[config.mk]
export PLATFORM = asap7
export DESIGN_NAME = decode_ctrl_stage
export DESIGN_NICKNAME = d
export VERILOG_FILES = /design/src/rtl/decode_ctrl_stage.sv
export SDC_FILE = /design/constraint.sdc
export NUM_CORES = 1
export LEC_CHECK = 0
export BUFFER_PORTS_ARGS = -buffer_cell BUFx4_ASAP7_75t_R
export CORE_MARGIN = 1
export CORE_UTILIZATION = 48
export CORNER = BC
export CTS_CLUSTER_SIZE = 14
export DETAILED_ROUTE_END_ITERATION = 10
export PLACE_DENSITY_LB_ADDON = 0.05
export SLEW_MARGIN = 20
export SYNTH_ARGS = -nofsm -noshare
export SYNTH_HDL_FRONTEND = slang
export SYNTH_SLANG_ARGS = --single-unit
[constraint.sdc]
# times in ps, capacitances in fF
create_clock -name clk -period 168 [get_ports clk]
set_input_delay 8.4 -clock clk [delete_from_list [all_inputs] [get_ports clk]]
set_output_delay 8.4 -clock clk [all_outputs]
set_load 5 [all_outputs]
[src/rtl/decode_ctrl_stage.sv]
// RV64 decode/control stage: decodes ID fields into the execute control bundle, registers it
// into ID/EX with stall/flush, and sequences multi-cycle MUL/DIV by stalling the front end.
module decode_ctrl_stage #(
  parameter int M_EXT   = 1,
  parameter int MUL_LAT = 3,
  parameter int DIV_LAT = 34
) (
  input  logic       clk,
  input  logic       reset_n,
  input  logic [6:0] op_i,
  input  logic [2:0] funct3_i,
  input  logic [6:0] funct7_i,
  input  logic       valid_i,
  input  logic       stall_i,
  input  logic       flush_i,
  output logic       regWrite_e,
  output logic [2:0] immSrc_e,
  output logic       ALUSrc_e,
  output logic [3:0] ALUControl_e,
  output logic       ALU32_e,
  output logic       memWrite_e,
  output logic [2:0] memType_e,
  output logic [2:0] resultSrc_e,
  output logic       branch_e,
  output logic       jal_e,
  output logic       jalr_e,
  output logic       ecall_e,
  output logic       illegal_e,
  output logic       mdStart_e,
  output logic       mdStall_o,
  output logic       mdDone_o
);

  localparam logic [6:0] OPC_LUI    = 7'b0110111;
  localparam logic [6:0] OPC_AUIPC  = 7'b0010111;
  localparam logic [6:0] OPC_JAL    = 7'b1101111;
  localparam logic [6:0] OPC_JALR   = 7'b1100111;
  localparam logic [6:0] OPC_BRANCH = 7'b1100011;
  localparam logic [6:0] OPC_LOAD   = 7'b0000011;
  localparam logic [6:0] OPC_STORE  = 7'b0100011;
  localparam logic [6:0] OPC_OPIMM  = 7'b0010011;
  localparam logic [6:0] OPC_OPIMM32 = 7'b0011011;
  localparam logic [6:0] OPC_OP     = 7'b0110011;
  localparam logic [6:0] OPC_OP32   = 7'b0111011;
  localparam logic [6:0] OPC_SYSTEM = 7'b1110011;
  localparam logic [6:0] F7_MULDIV  = 7'b0000001;

  localparam logic [2:0] IMM_I = 3'd0, IMM_S = 3'd1, IMM_B = 3'd2, IMM_U = 3'd3, IMM_J = 3'd4;
  localparam logic [2:0] RES_MEM = 3'd1, RES_PC4 = 3'd2, RES_IMM = 3'd3;
  localparam logic [2:0] RES_PCIMM = 3'd4, RES_MD = 3'd5;
  localparam logic [3:0] ALU_SUB = 4'b1000;
  localparam logic [7:0] MUL_LAT_C = 8'(MUL_LAT);
  localparam logic [7:0] DIV_LAT_C = 8'(DIV_LAT);

  typedef struct packed {
    logic       reg_write;
    logic [2:0] imm_src;
    logic       alu_src;
    logic [3:0] alu_ctrl;
    logic       alu32;
    logic       mem_write;
    logic [2:0] mem_type;
    logic [2:0] result_src;
    logic       branch;
    logic       jal;
    logic       jalr;
    logic       ecall;
    logic       illegal;
  } ctrl_t;

  localparam ctrl_t CTRL_BUBBLE = ctrl_t'(22'd0);

  typedef enum logic [1:0] {S_IDLE = 2'd0, S_BUSY = 2'd1, S_DONE = 2'd2} state_t;

  ctrl_t      dec_s, ctrl_r;
  logic       is_md_s, hold_s, load_s;
  logic [7:0] lat_s, cnt_s, cnt_r;
  state_t     state_s, state_r;
  logic       md_start_r, md_stall_r, md_done_r;

  // Combinational decode of the instruction currently in ID
  always_comb begin
    dec_s   = CTRL_BUBBLE;
    is_md_s = 1'b0;
    if (valid_i) begin
      case (op_i)
        OPC_LUI: begin
          dec_s.reg_write = 1'b1; dec_s.imm_src = IMM_U; dec_s.alu_src = 1'b1;
          dec_s.result_src = RES_IMM;
        end
        OPC_AUIPC: begin
          dec_s.reg_write = 1'b1; dec_s.imm_src = IMM_U; dec_s.alu_src = 1'b1;
          dec_s.result_src = RES_PCIMM;
        end
        OPC_JAL: begin
          dec_s.reg_write = 1'b1; dec_s.imm_src = IMM_J; dec_s.result_src = RES_PC4;
          dec_s.jal = 1'b1;
        end
        OPC_JALR: begin
          dec_s.reg_write = 1'b1; dec_s.imm_src = IMM_I; dec_s.alu_src = 1'b1;
          dec_s.result_src = RES_PC4; dec_s.jalr = 1'b1;
        end
        OPC_BRANCH: begin
          dec_s.imm_src = IMM_B; dec_s.alu_ctrl = ALU_SUB; dec_s.branch = 1'b1;
        end
        OPC_LOAD: begin
          dec_s.reg_write = 1'b1; dec_s.imm_src = IMM_I; dec_s.alu_src = 1'b1;
          dec_s.mem_type = funct3_i; dec_s.result_src = RES_MEM;
        end
        OPC_STORE: begin
          dec_s.imm_src = IMM_S; dec_s.alu_src = 1'b1; dec_s.mem_write = 1'b1;
          dec_s.mem_type = funct3_i;
        end
        // funct7[5] only selects arithmetic shift for immediate forms
        OPC_OPIMM, OPC_OPIMM32: begin
          dec_s.reg_write = 1'b1; dec_s.imm_src = IMM_I; dec_s.alu_src = 1'b1;
          dec_s.alu_ctrl = {(funct3_i == 3'b101) ? funct7_i[5] : 1'b0, funct3_i};
          dec_s.alu32 = (op_i == OPC_OPIMM32);
        end
        OPC_OP, OPC_OP32: begin
          if (funct7_i == F7_MULDIV) begin
            if (M_EXT != 0) begin
              dec_s.reg_write = 1'b1; dec_s.alu_ctrl = {1'b0, funct3_i};
              dec_s.alu32 = (op_i == OPC_OP32); dec_s.result_src = RES_MD;
              is_md_s = 1'b1;
            end else begin
              dec_s.illegal = 1'b1;
            end
          end else begin
            dec_s.reg_write = 1'b1; dec_s.alu_ctrl = {funct7_i[5], funct3_i};
            dec_s.alu32 = (op_i == OPC_OP32);
          end
        end
        OPC_SYSTEM: begin
          if (funct3_i == 3'b000) begin
            dec_s.ecall = 1'b1;
          end else begin
            dec_s.illegal = 1'b1;
          end
        end
        default: dec_s.illegal = 1'b1;
      endcase
    end else begin
      dec_s = CTRL_BUBBLE;
    end
  end

  assign hold_s = stall_i | md_stall_r;
  assign load_s = ~flush_i & ~hold_s;
  assign lat_s  = funct3_i[2] ? DIV_LAT_C : MUL_LAT_C;

  // MUL/DIV sequencer next state; DONE accepts a new operation like IDLE
  always_comb begin
    state_s = state_r;
    cnt_s   = cnt_r;
    if (flush_i) begin
      state_s = S_IDLE;
      cnt_s   = 8'd0;
    end else begin
      case (state_r)
        S_IDLE, S_DONE: begin
          if (load_s && is_md_s) begin
            if (lat_s == 8'd1) begin
              state_s = S_DONE;
              cnt_s   = 8'd0;
            end else begin
              state_s = S_BUSY;
              cnt_s   = lat_s - 8'd1;
            end
          end else begin
            state_s = S_IDLE;
            cnt_s   = 8'd0;
          end
        end
        S_BUSY: begin
          if (cnt_r <= 8'd1) begin
            state_s = S_DONE;
            cnt_s   = 8'd0;
          end else begin
            state_s = S_BUSY;
            cnt_s   = cnt_r - 8'd1;
          end
        end
        default: begin
          state_s = S_IDLE;
          cnt_s   = 8'd0;
        end
      endcase
    end
  end

  // ID/EX register, sequencer state and registered status outputs
  always_ff @(posedge clk or negedge reset_n) begin
    if (!reset_n) begin
      ctrl_r     <= CTRL_BUBBLE;
      state_r    <= S_IDLE;
      cnt_r      <= 8'd0;
      md_start_r <= 1'b0;
      md_stall_r <= 1'b0;
      md_done_r  <= 1'b0;
    end else begin
      if (flush_i) begin
        ctrl_r <= CTRL_BUBBLE;
      end else if (!hold_s) begin
        ctrl_r <= dec_s;
      end else begin
        ctrl_r <= ctrl_r;
      end
      state_r    <= state_s;
      cnt_r      <= cnt_s;
      md_start_r <= load_s & is_md_s;
      md_stall_r <= (state_s == S_BUSY);
      md_done_r  <= (state_s == S_DONE);
    end
  end

  assign regWrite_e   = ctrl_r.reg_write;
  assign immSrc_e     = ctrl_r.imm_src;
  assign ALUSrc_e     = ctrl_r.alu_src;
  assign ALUControl_e = ctrl_r.alu_ctrl;
  assign ALU32_e      = ctrl_r.alu32;
  assign memWrite_e   = ctrl_r.mem_write;
  assign memType_e    = ctrl_r.mem_type;
  assign resultSrc_e  = ctrl_r.result_src;
  assign branch_e     = ctrl_r.branch;
  assign jal_e        = ctrl_r.jal;
  assign jalr_e       = ctrl_r.jalr;
  assign ecall_e      = ctrl_r.ecall;
  assign illegal_e    = ctrl_r.illegal;
  assign mdStart_e    = md_start_r;
  assign mdStall_o    = md_stall_r;
  assign mdDone_o     = md_done_r;

endmodule

# == After elaboration in Yosys (flattened, before gate mapping) ==
# Index checks and enable logic that the tools add are counted.
# totals
register_bits,35
inputBits,22
out_inout_bits,25
# op_classes
n_addsub,2
reduce_logical,12
n_eq_ne,20
order_cmp,1
n_bitwise,5
n_mux,35
# op_table
op,count
2-to-1 mux 22 bit,3
2-to-1 mux 8 bit,4
"== test 7 x 6 -> 1 bit, second input constant",4
"== test 7 bit, second input constant",4
"== test 7 x 5 -> 1 bit, second input constant",3
case mux 8 bit (2 select lines),1
case mux 3 bit (5 select lines),1
2-to-1 mux 1 bit,13
case mux 3 bit (4 select lines),1
case mux 4 bit (3 select lines),1
OR reduction 2 bit,6
OR reduction 11 bit,1
OR reduction 9 bit,1
"less-or-equal comparator 8 x 1 -> 1 bit, second input constant",1
2-to-1 mux 2 bit,4
"subtractor 8 x 1 -> 8 bit, second input constant",1
"== test 7 x 1 -> 1 bit, second input constant",1
"== test 7 x 2 -> 1 bit, second input constant",1
OR reduction 7 bit,1
"subtractor 6 x 1 -> 7 bit, second input constant",1
"== test 6 x 1 -> 1 bit, second input constant",1
2-to-1 mux 3 bit,2
2-to-1 mux 6 bit,1
2-to-1 mux 5 bit,1
12 further kinds,17

# == Logic depth before layout (Yosys ltp) ==
# Gate-level depths: netlist (run 1).
# logic_depth
ltp_word,9
depth_mapped,6
depth_no_buf,5

# == Least setup slack after synthesis (run 1) ==
# No wires, ideal clock.
# synth_path
kind,flip-flop to flip-flop
startpoint,register cnt_r[1]
endpoint,register cnt_r[7]
slack_ps,-2.3
n_path_buf,0
stages_incl_launch_ff,6
arrival_ps,155.7
t_required_ps,153.3
cell_sequence,DFFASRHQNx1 -> AND3x1 -> AND2x2 -> AND3x1 -> XNOR2x2 -> AND2x2
# synth_via
elab_chain_len,4
elab_cells_between_ends,5
classes_between,1 x add/sub; 1 x order compare; 3 x mux
# synth_rtl
item,line_no,source
"start, declared",77,"logic [7:0] lat_s, cnt_s, cnt_r;"
"start signal, assigned",210,cnt_r <= cnt_s;
subtractor 8 x 1 -> 8 bit or less-or-equal comparator 8 x 1 -> 1 bit (tied branches),"181, 176",
2-to-1 mux 8 bit *,176,if (cnt_r <= 8'd1) begin
case mux 8 bit (2 select lines) *,160,case (state_r)
2-to-1 mux 8 bit *,156,if (flush_i) begin
named net cnt_s[7],77,
# The timed path passes the listed nets; every way through them passes the cells marked *.
# A chain may end at the register's enable or synchronous reset.

# == Worst setup path in the final report (run 1) ==
# layout_path
startpoint,register cnt_r[1]
endpoint,register cnt_r[5]
# The elaborated chain is that of the path after synthesis.

==> results.txt, run 1 <==
result of the run -> completed
largest fanout of any net on the critical path -> 9
power consumption -> 0.000414 W
effective utilization at floorplan -> 50.5%
Tcrit/Tclk final -> 96.2%
number of warning messages in the yosys log -> 1
Worst setup startpoint -> cnt_r[1]
async set-or-reset flop fraction in the synthesized netlist -> 100%
Final #Nets -> 278
number of global-route vias before repair -> 1815
Post-CTS Resized -> 0
final design instance area without fill -> 32.7 um2
ys flop type -> DFFASRHQNx1
Place WS -> 7.24 ps
CTS H-tree lvls -> 2
DRC violations left -> 0
Setup-failing EPs final -> 0
count of different cell masters after synthesis -> 32
depth of the worst hold-timing path -> 4
post-synthesis instance total -> 163
detailed placer's ending HPWL -> 386 um
path depth of the worst reg2reg path -> 5
number of buffers added on ports -> 46
CTS Buffer Depth -> 2
insertion delay to the later sink of the worst-skew pair -> 36 ps
ports placed on the boundary -> 47
Num CTS Buffers -> 5
post-route M2 wirelength -> 168 um
setup repair after global routing missed its margin -> no
M4 WL -> 60 um
vias per std cell -> 6.22
worst slack on hold paths -> 2.00 ps
global-route wire length before repair -> 807 um
footprint of the flip-flops and latches -> 12.1 um2
First-pass DRT Iterations -> 3
share of cells above drive strength 1 -> 38.1%
final total negative setup slack -> 0 ps
post-route ant nets -> 0
final worst slack -> 6.37 ps
worst supply voltage drop on vdd -> 3.89 mV
library cell occupying the most area in the post-synthesis netlist -> DFFASRHQNx1
area taken by multi-input logic gates -> 9.48 um2
post-synthesis register bit count -> 32
Period minus WS final -> 162 ps
relative max-transition margin -> 67.4%
overall die area -> 81.6 um2
Core Box Area -> 47.0 um2
average routed wire per standard cell -> 1.61 um
cell row count -> 25
GRT Resource Usage Total -> 7.97%
GRT overflow -> 0
CTS Root Cell -> BUFx2
total number of vias -> 1911
leakage dissipation -> 16.7 nW
origin of the critical flop-to-flop path -> cnt_r[1]
worst-case register-to-register setup slack -> 6 ps
endpoint class of the critical path -> flip-flop
portion of synthesized cell area occupied by the leading cell type -> 51.1%
routed wire length -> 494 um
Clock transition at path regs -> 20 ps
max-capacitance violation count -> 0
worst-margin pin slew -> 104 ps
Worst Setup Start Kind -> flip-flop
end point of the critical path -> cnt_r[5]
filler instances -> 257
clock sink count -> 32
Highest Clock Rate -> 6190 MHz
worst path required time -> 203 ps
FF-to-FF End -> cnt_r[5]
n_diodes -> 0
Worst Hold Class -> input port to flip-flop
class of the most critical setup path -> flip-flop to flip-flop
Die Span Y -> 9.03 um
leading post-synthesis cells by cell area -> DFFASRHQNx1 (51%), INVx1 (7.0%), AO32x1 (5.4%), NOR2x1 (2.6%), OA21x2 (2.6%)
post-synthesis average cell area -> 0.146 um2
routability congestion estimate -> 0.516
pin count of the biggest net entering global routing -> 33
critical path data arrival time -> 197 ps
combined area of all synthesized cells -> 23.8 um2
Power Dens Cells -> 12700 nW/um2
Fin. Hold Viols -> 0
max-slew violation count -> 0
initial DRC count -> 23
Max Clock Skew -> 2.60 ps
dpl cell area -> 31.4 um2
M3 wirelength from detailed routing -> 239 um
die width -> 9.03 um
Area Growth Syn to Fin -> 37.7%
sequential element share of the synthesized area -> 51.1%
TritonCTS clock tree -> built
critical path, cell delays in order (launching register included):
cell and delay, ps:
DFFASRHQNx1 46, BUFx3 18, AND4x1 20, AND3x1 23, NOR2x1 24, AO22x2 27
through the flow:
stage	instances	util [%]
after floorplan	194	-
after global placement	291	66.9
after detailed placement	291	66.9
after CTS	307	69.6
after global routing	307	69.6
final	307	69.6
Yosys cell counts, types with 2 or more instances:
master	number
AND3x1	6
NOR2x1	7
AO22x2	3
AO22x1	3
OR4x2	2
NAND2x1	2
AO21x1	6
AO32x1	11
OR5x1	3
AND5x1	5
AND4x2	2
AND4x1	3
AND2x2	4
DFFASRHQNx1	32
INVx1	38
OA21x2	6
BUFx2	5
XNOR2x2	3
AOI22x1	2
OR4x1	3
AOI21x1	4
OA211x2	3
what timing repair did:
action                    in CTS  in global routing
hold endpoints to repair      47                  0
setup buffers                  0                  0
hold buffers                   8                  0
cell type report:
type,instances,share of cell area [%]
clock buffer,8,2.10
inverter,38,5.08
multi-input combinational,86,29.0
sequential,32,37.1
tap,50,4.46
tie,32,4.28
timing repair buffer,61,18.0
logic make-up (layout without fill, tap and decap cells):
| logic type | after synthesis | in the layout | share of synthesized area, % |
|---|---|---|---|
| AOI/OAI and AO/OA | 41 | 41 | 19.9 |
| xor gates and xnor gates | 3 | 3 | 2.03 |
| buffers and inverters | 44 | 107 | 8.90 |
| DFF | 32 | 32 | 51.1 |
| other | 1 | 32 | 0.184 |
| and+or+nand+nor | 42 | 42 | 17.9 |
power by group:
| group | internal (W) | leakage [nW] | switching, W | total (W) |
|---|---|---|---|---|
| clock | 0.0000817 | 0.457 | 0.0000922 | 0.000174 |
| combinational | 0.0000328 | 13.0 | 0.0000445 | 0.0000774 |
| sequential | 0.000161 | 3.21 | 0.00000157 | 0.000163 |
| total | 0.000276 | 16.7 | 0.000138 | 0.000414 |
flip-flops by register name (all words and copies together) (netlist names), 2 cells and up:
register	flops
cnt_r	8
ALUControl_e	4
memType_e	3
resultSrc_e	3
immSrc_e	2
cell usage in the layout (no fill, tap or decap), types with 4 or more instances in the layout:
master,instances
BUFx2,15
AND3x1,5
TIEHIx1,32
DFFASRHQNx1,32
AND2x2,4
AO21x1,6
BUFx3,7
AOI21x1,4
INVx1,38
NOR2x1,7
BUFx4,46
OA21x2,6
AND5x1,5
AO32x1,11
worst min-delay path by stage:
stage | start | endpoint | slack, ps
floorplan | reset_n | ALU32_e | -9
CTS | funct7_i[5] | ALUControl_e[3] | 1
detailed placement | reset_n | mdDone_o | 20
global placement | reset_n | mdDone_o | 19
global route | funct7_i[5] | ALUControl_e[3] | 0.4
finish | funct7_i[5] | ALUControl_e[3] | 2
per-layer routing:
metal  share of wire (%)  GRT usage (%)
M2                    34           16.5
M3                    48           15.7
M4                    12           3.54
M5                   5.1           3.33
M6                     0              0
M7                     0              0
Power figures use the tool's default switching activity.
==> inputs of run 2 (changes only) <==
Settings changed: CTS_CLUSTER_SIZE 14 to default, GPL_ROUTABILITY_DRIVEN from default to 1.
Clock period 168 ps to 140 ps, I/O delays scaled along.
==> run 2 against run 1 <==
  * Critical path depth did not move
  * Wire length grew 20%
  * The flow now finishes with violations (negative setup slack)
  * Total power grew 32%
  * Largest cell class unchanged
  * Utilization is 9.9 points higher
==> results.txt, run 2 (synthesized netlist as in run 1, its figures left out) <==
Worst Setup Start Kind -> flip-flop
Tcrit/Tclk final -> 112%
max-capacitance violation count -> 0
Period minus WS final -> 156 ps
class of the most critical setup path -> flip-flop to flip-flop
routability congestion estimate -> 0.526
cell with the biggest individual delay on the critical path -> DFFASRHQNx1
flip-flop count of the largest register after layout -> 8
top library cells by usage in the layout, fill and taps aside -> BUFx4 (45), INVx1 (37), BUFx3 (36)
insertion delay to the later sink of the worst-skew pair -> 38 ps
CTS Buffer Depth -> 2
die width -> 9.03 um
setup repair after global routing missed its margin -> yes
Die Span Y -> 9.03 um
Max Clock Skew -> 3.64 ps
critical path data arrival time -> 184 ps
TritonCTS clock tree -> built
endpoint class of the critical path -> flip-flop
worst path required time -> 168 ps
Place WS -> -19.8 ps
vias per std cell -> 6.30
Cells after DPL -> 318
post-route ant nets -> 0
global-route wire length before repair -> 944 um
number of buffers added on ports -> 46
GRT Resource Usage Total -> 9.39%
Layout Cells excl Fill -> 346
n_diodes -> 0
worst supply voltage drop on vdd -> 3.65 mV
share of cells above drive strength 1 -> 49.3%
Final #Nets -> 317
effective utilization at floorplan -> 50.5%
average routed wire per standard cell -> 1.71 um
initial DRC count -> 24
Fin. Hold Viols -> 0
CTS Root Cell -> BUFx2
GRT overflow -> 0
number of global-route vias before repair -> 2129
Clock transition at path regs -> 24 ps
leakage dissipation -> 22.2 nW
cell row count -> 25
Most flops, register -> cnt_r
max-slew violation count -> 0
relative max-transition margin -> 67.9%
most common cell after layout, fill and taps aside -> BUFx4
Setup-failing EPs final -> 27
ports placed on the boundary -> 47
Core Box Area -> 47.0 um2
First-pass DRT Iterations -> 3
result of the run -> finished with violations
Num CTS Buffers -> 5
largest fanout of any net on the critical path -> 4
total number of vias -> 2180
Power Dens Cells -> 14600 nW/um2
critical path cell sequence -> AND3x4 -> AND2x4 -> AND3x1 -> XNOR2x2 -> AND2x2
worst-margin pin slew -> 103 ps
overall die area -> 81.6 um2
DRC violations left -> 0
worst stage delay on the critical path -> 49 ps
detailed placer's ending HPWL -> 439 um
routed wire length -> 591 um
failing checks -> negative setup slack
Worst Hold Class -> input port to flip-flop
core utilization of the finished layout -> 79.4%
filler instances -> 239
Highest Clock Rate -> 6400 MHz
Area Growth Syn to Fin -> 57.3%
clock sink count -> 32
CTS H-tree lvls -> 2
final worst slack -> -16.3 ps
pin count of the biggest net entering global routing -> 33
run 2: worst paths after layout:
check,start,endpoint,slack (ps),cells past startpoint
max in group asynchronous,reset_n,resultSrc_e[2],105,3
min,valid_i,ALUControl_e[3],3,4
min reg2reg,immSrc_e[1],immSrc_e[1],39,1
max,cnt_r[2],cnt_r[7],-16,5
min in group asynchronous,reset_n,cnt_r[6],9,3
max reg2reg,cnt_r[2],cnt_r[7],-16,5
run 2: report_power, final:
group          internal [W]  leakage, nW  switching, W
registers          0.000193         3.21    0.00000190
clock network      0.000116        0.571      0.000119
logic             0.0000553         18.4     0.0000596
run 2: final cells by class:
class | instances | area, um2 | area share [%]
multi-input combinational | 87 | 10.4 | 27.7
clock buffer | 7 | 0.714 | 1.91
tie | 32 | 1.40 | 3.75
tap | 50 | 1.46 | 3.90
clock inverter | 1 | 0.0729 | 0.195
timing repair buffer | 99 | 9.54 | 25.5
sequential | 32 | 12.1 | 32.5
inverter | 38 | 1.69 | 4.53
run 2: worst max-delay path, delay by kind of cell (launching register included):
family | cells | cell delay, ps
AND/OR/NAND/NOR | 4 | 74
flip-flops | 1 | 49
XOR/XNOR | 1 | 22
run 2: routing by layer:
layer	wire length, um	vias up	global-route usage [%]
M7	0	-	0
M6	0	0	0
M5	26	0	2.78
M4	70	28	4.11
M3	303	166	20.3
M2	191	1179	18.5
M1	-	807	-
run 2: timing repair:
action | 4_1_cts | 5_1_grt
pin swaps | 17 | 13
hold endpoints to repair | 45 | 4
cloned | 2 | 0
hold buffers | 8 | 3
resized for setup | 11 | 10
setup endpoints to repair | 16 | 32
setup buffers | 8 | 0
run 2: metrics by stage:
step / setup TNS (ps) / total power [W] / hold WS (ps) / cell area, um2
global placement: -165 / 0.000302 / 18.1 / 34.1
CTS: -78.9 / 0.000542 / 0.137 / 36.9
finish: -154 / 0.000545 / 3.33 / 37.4
floorplan: -46.6 / 0.000244 / -9.90 / 25.3
detailed placement: -208 / 0.000303 / 18.3 / 34.1
global route: -213 / 0.000560 / 2.05 / 37.4
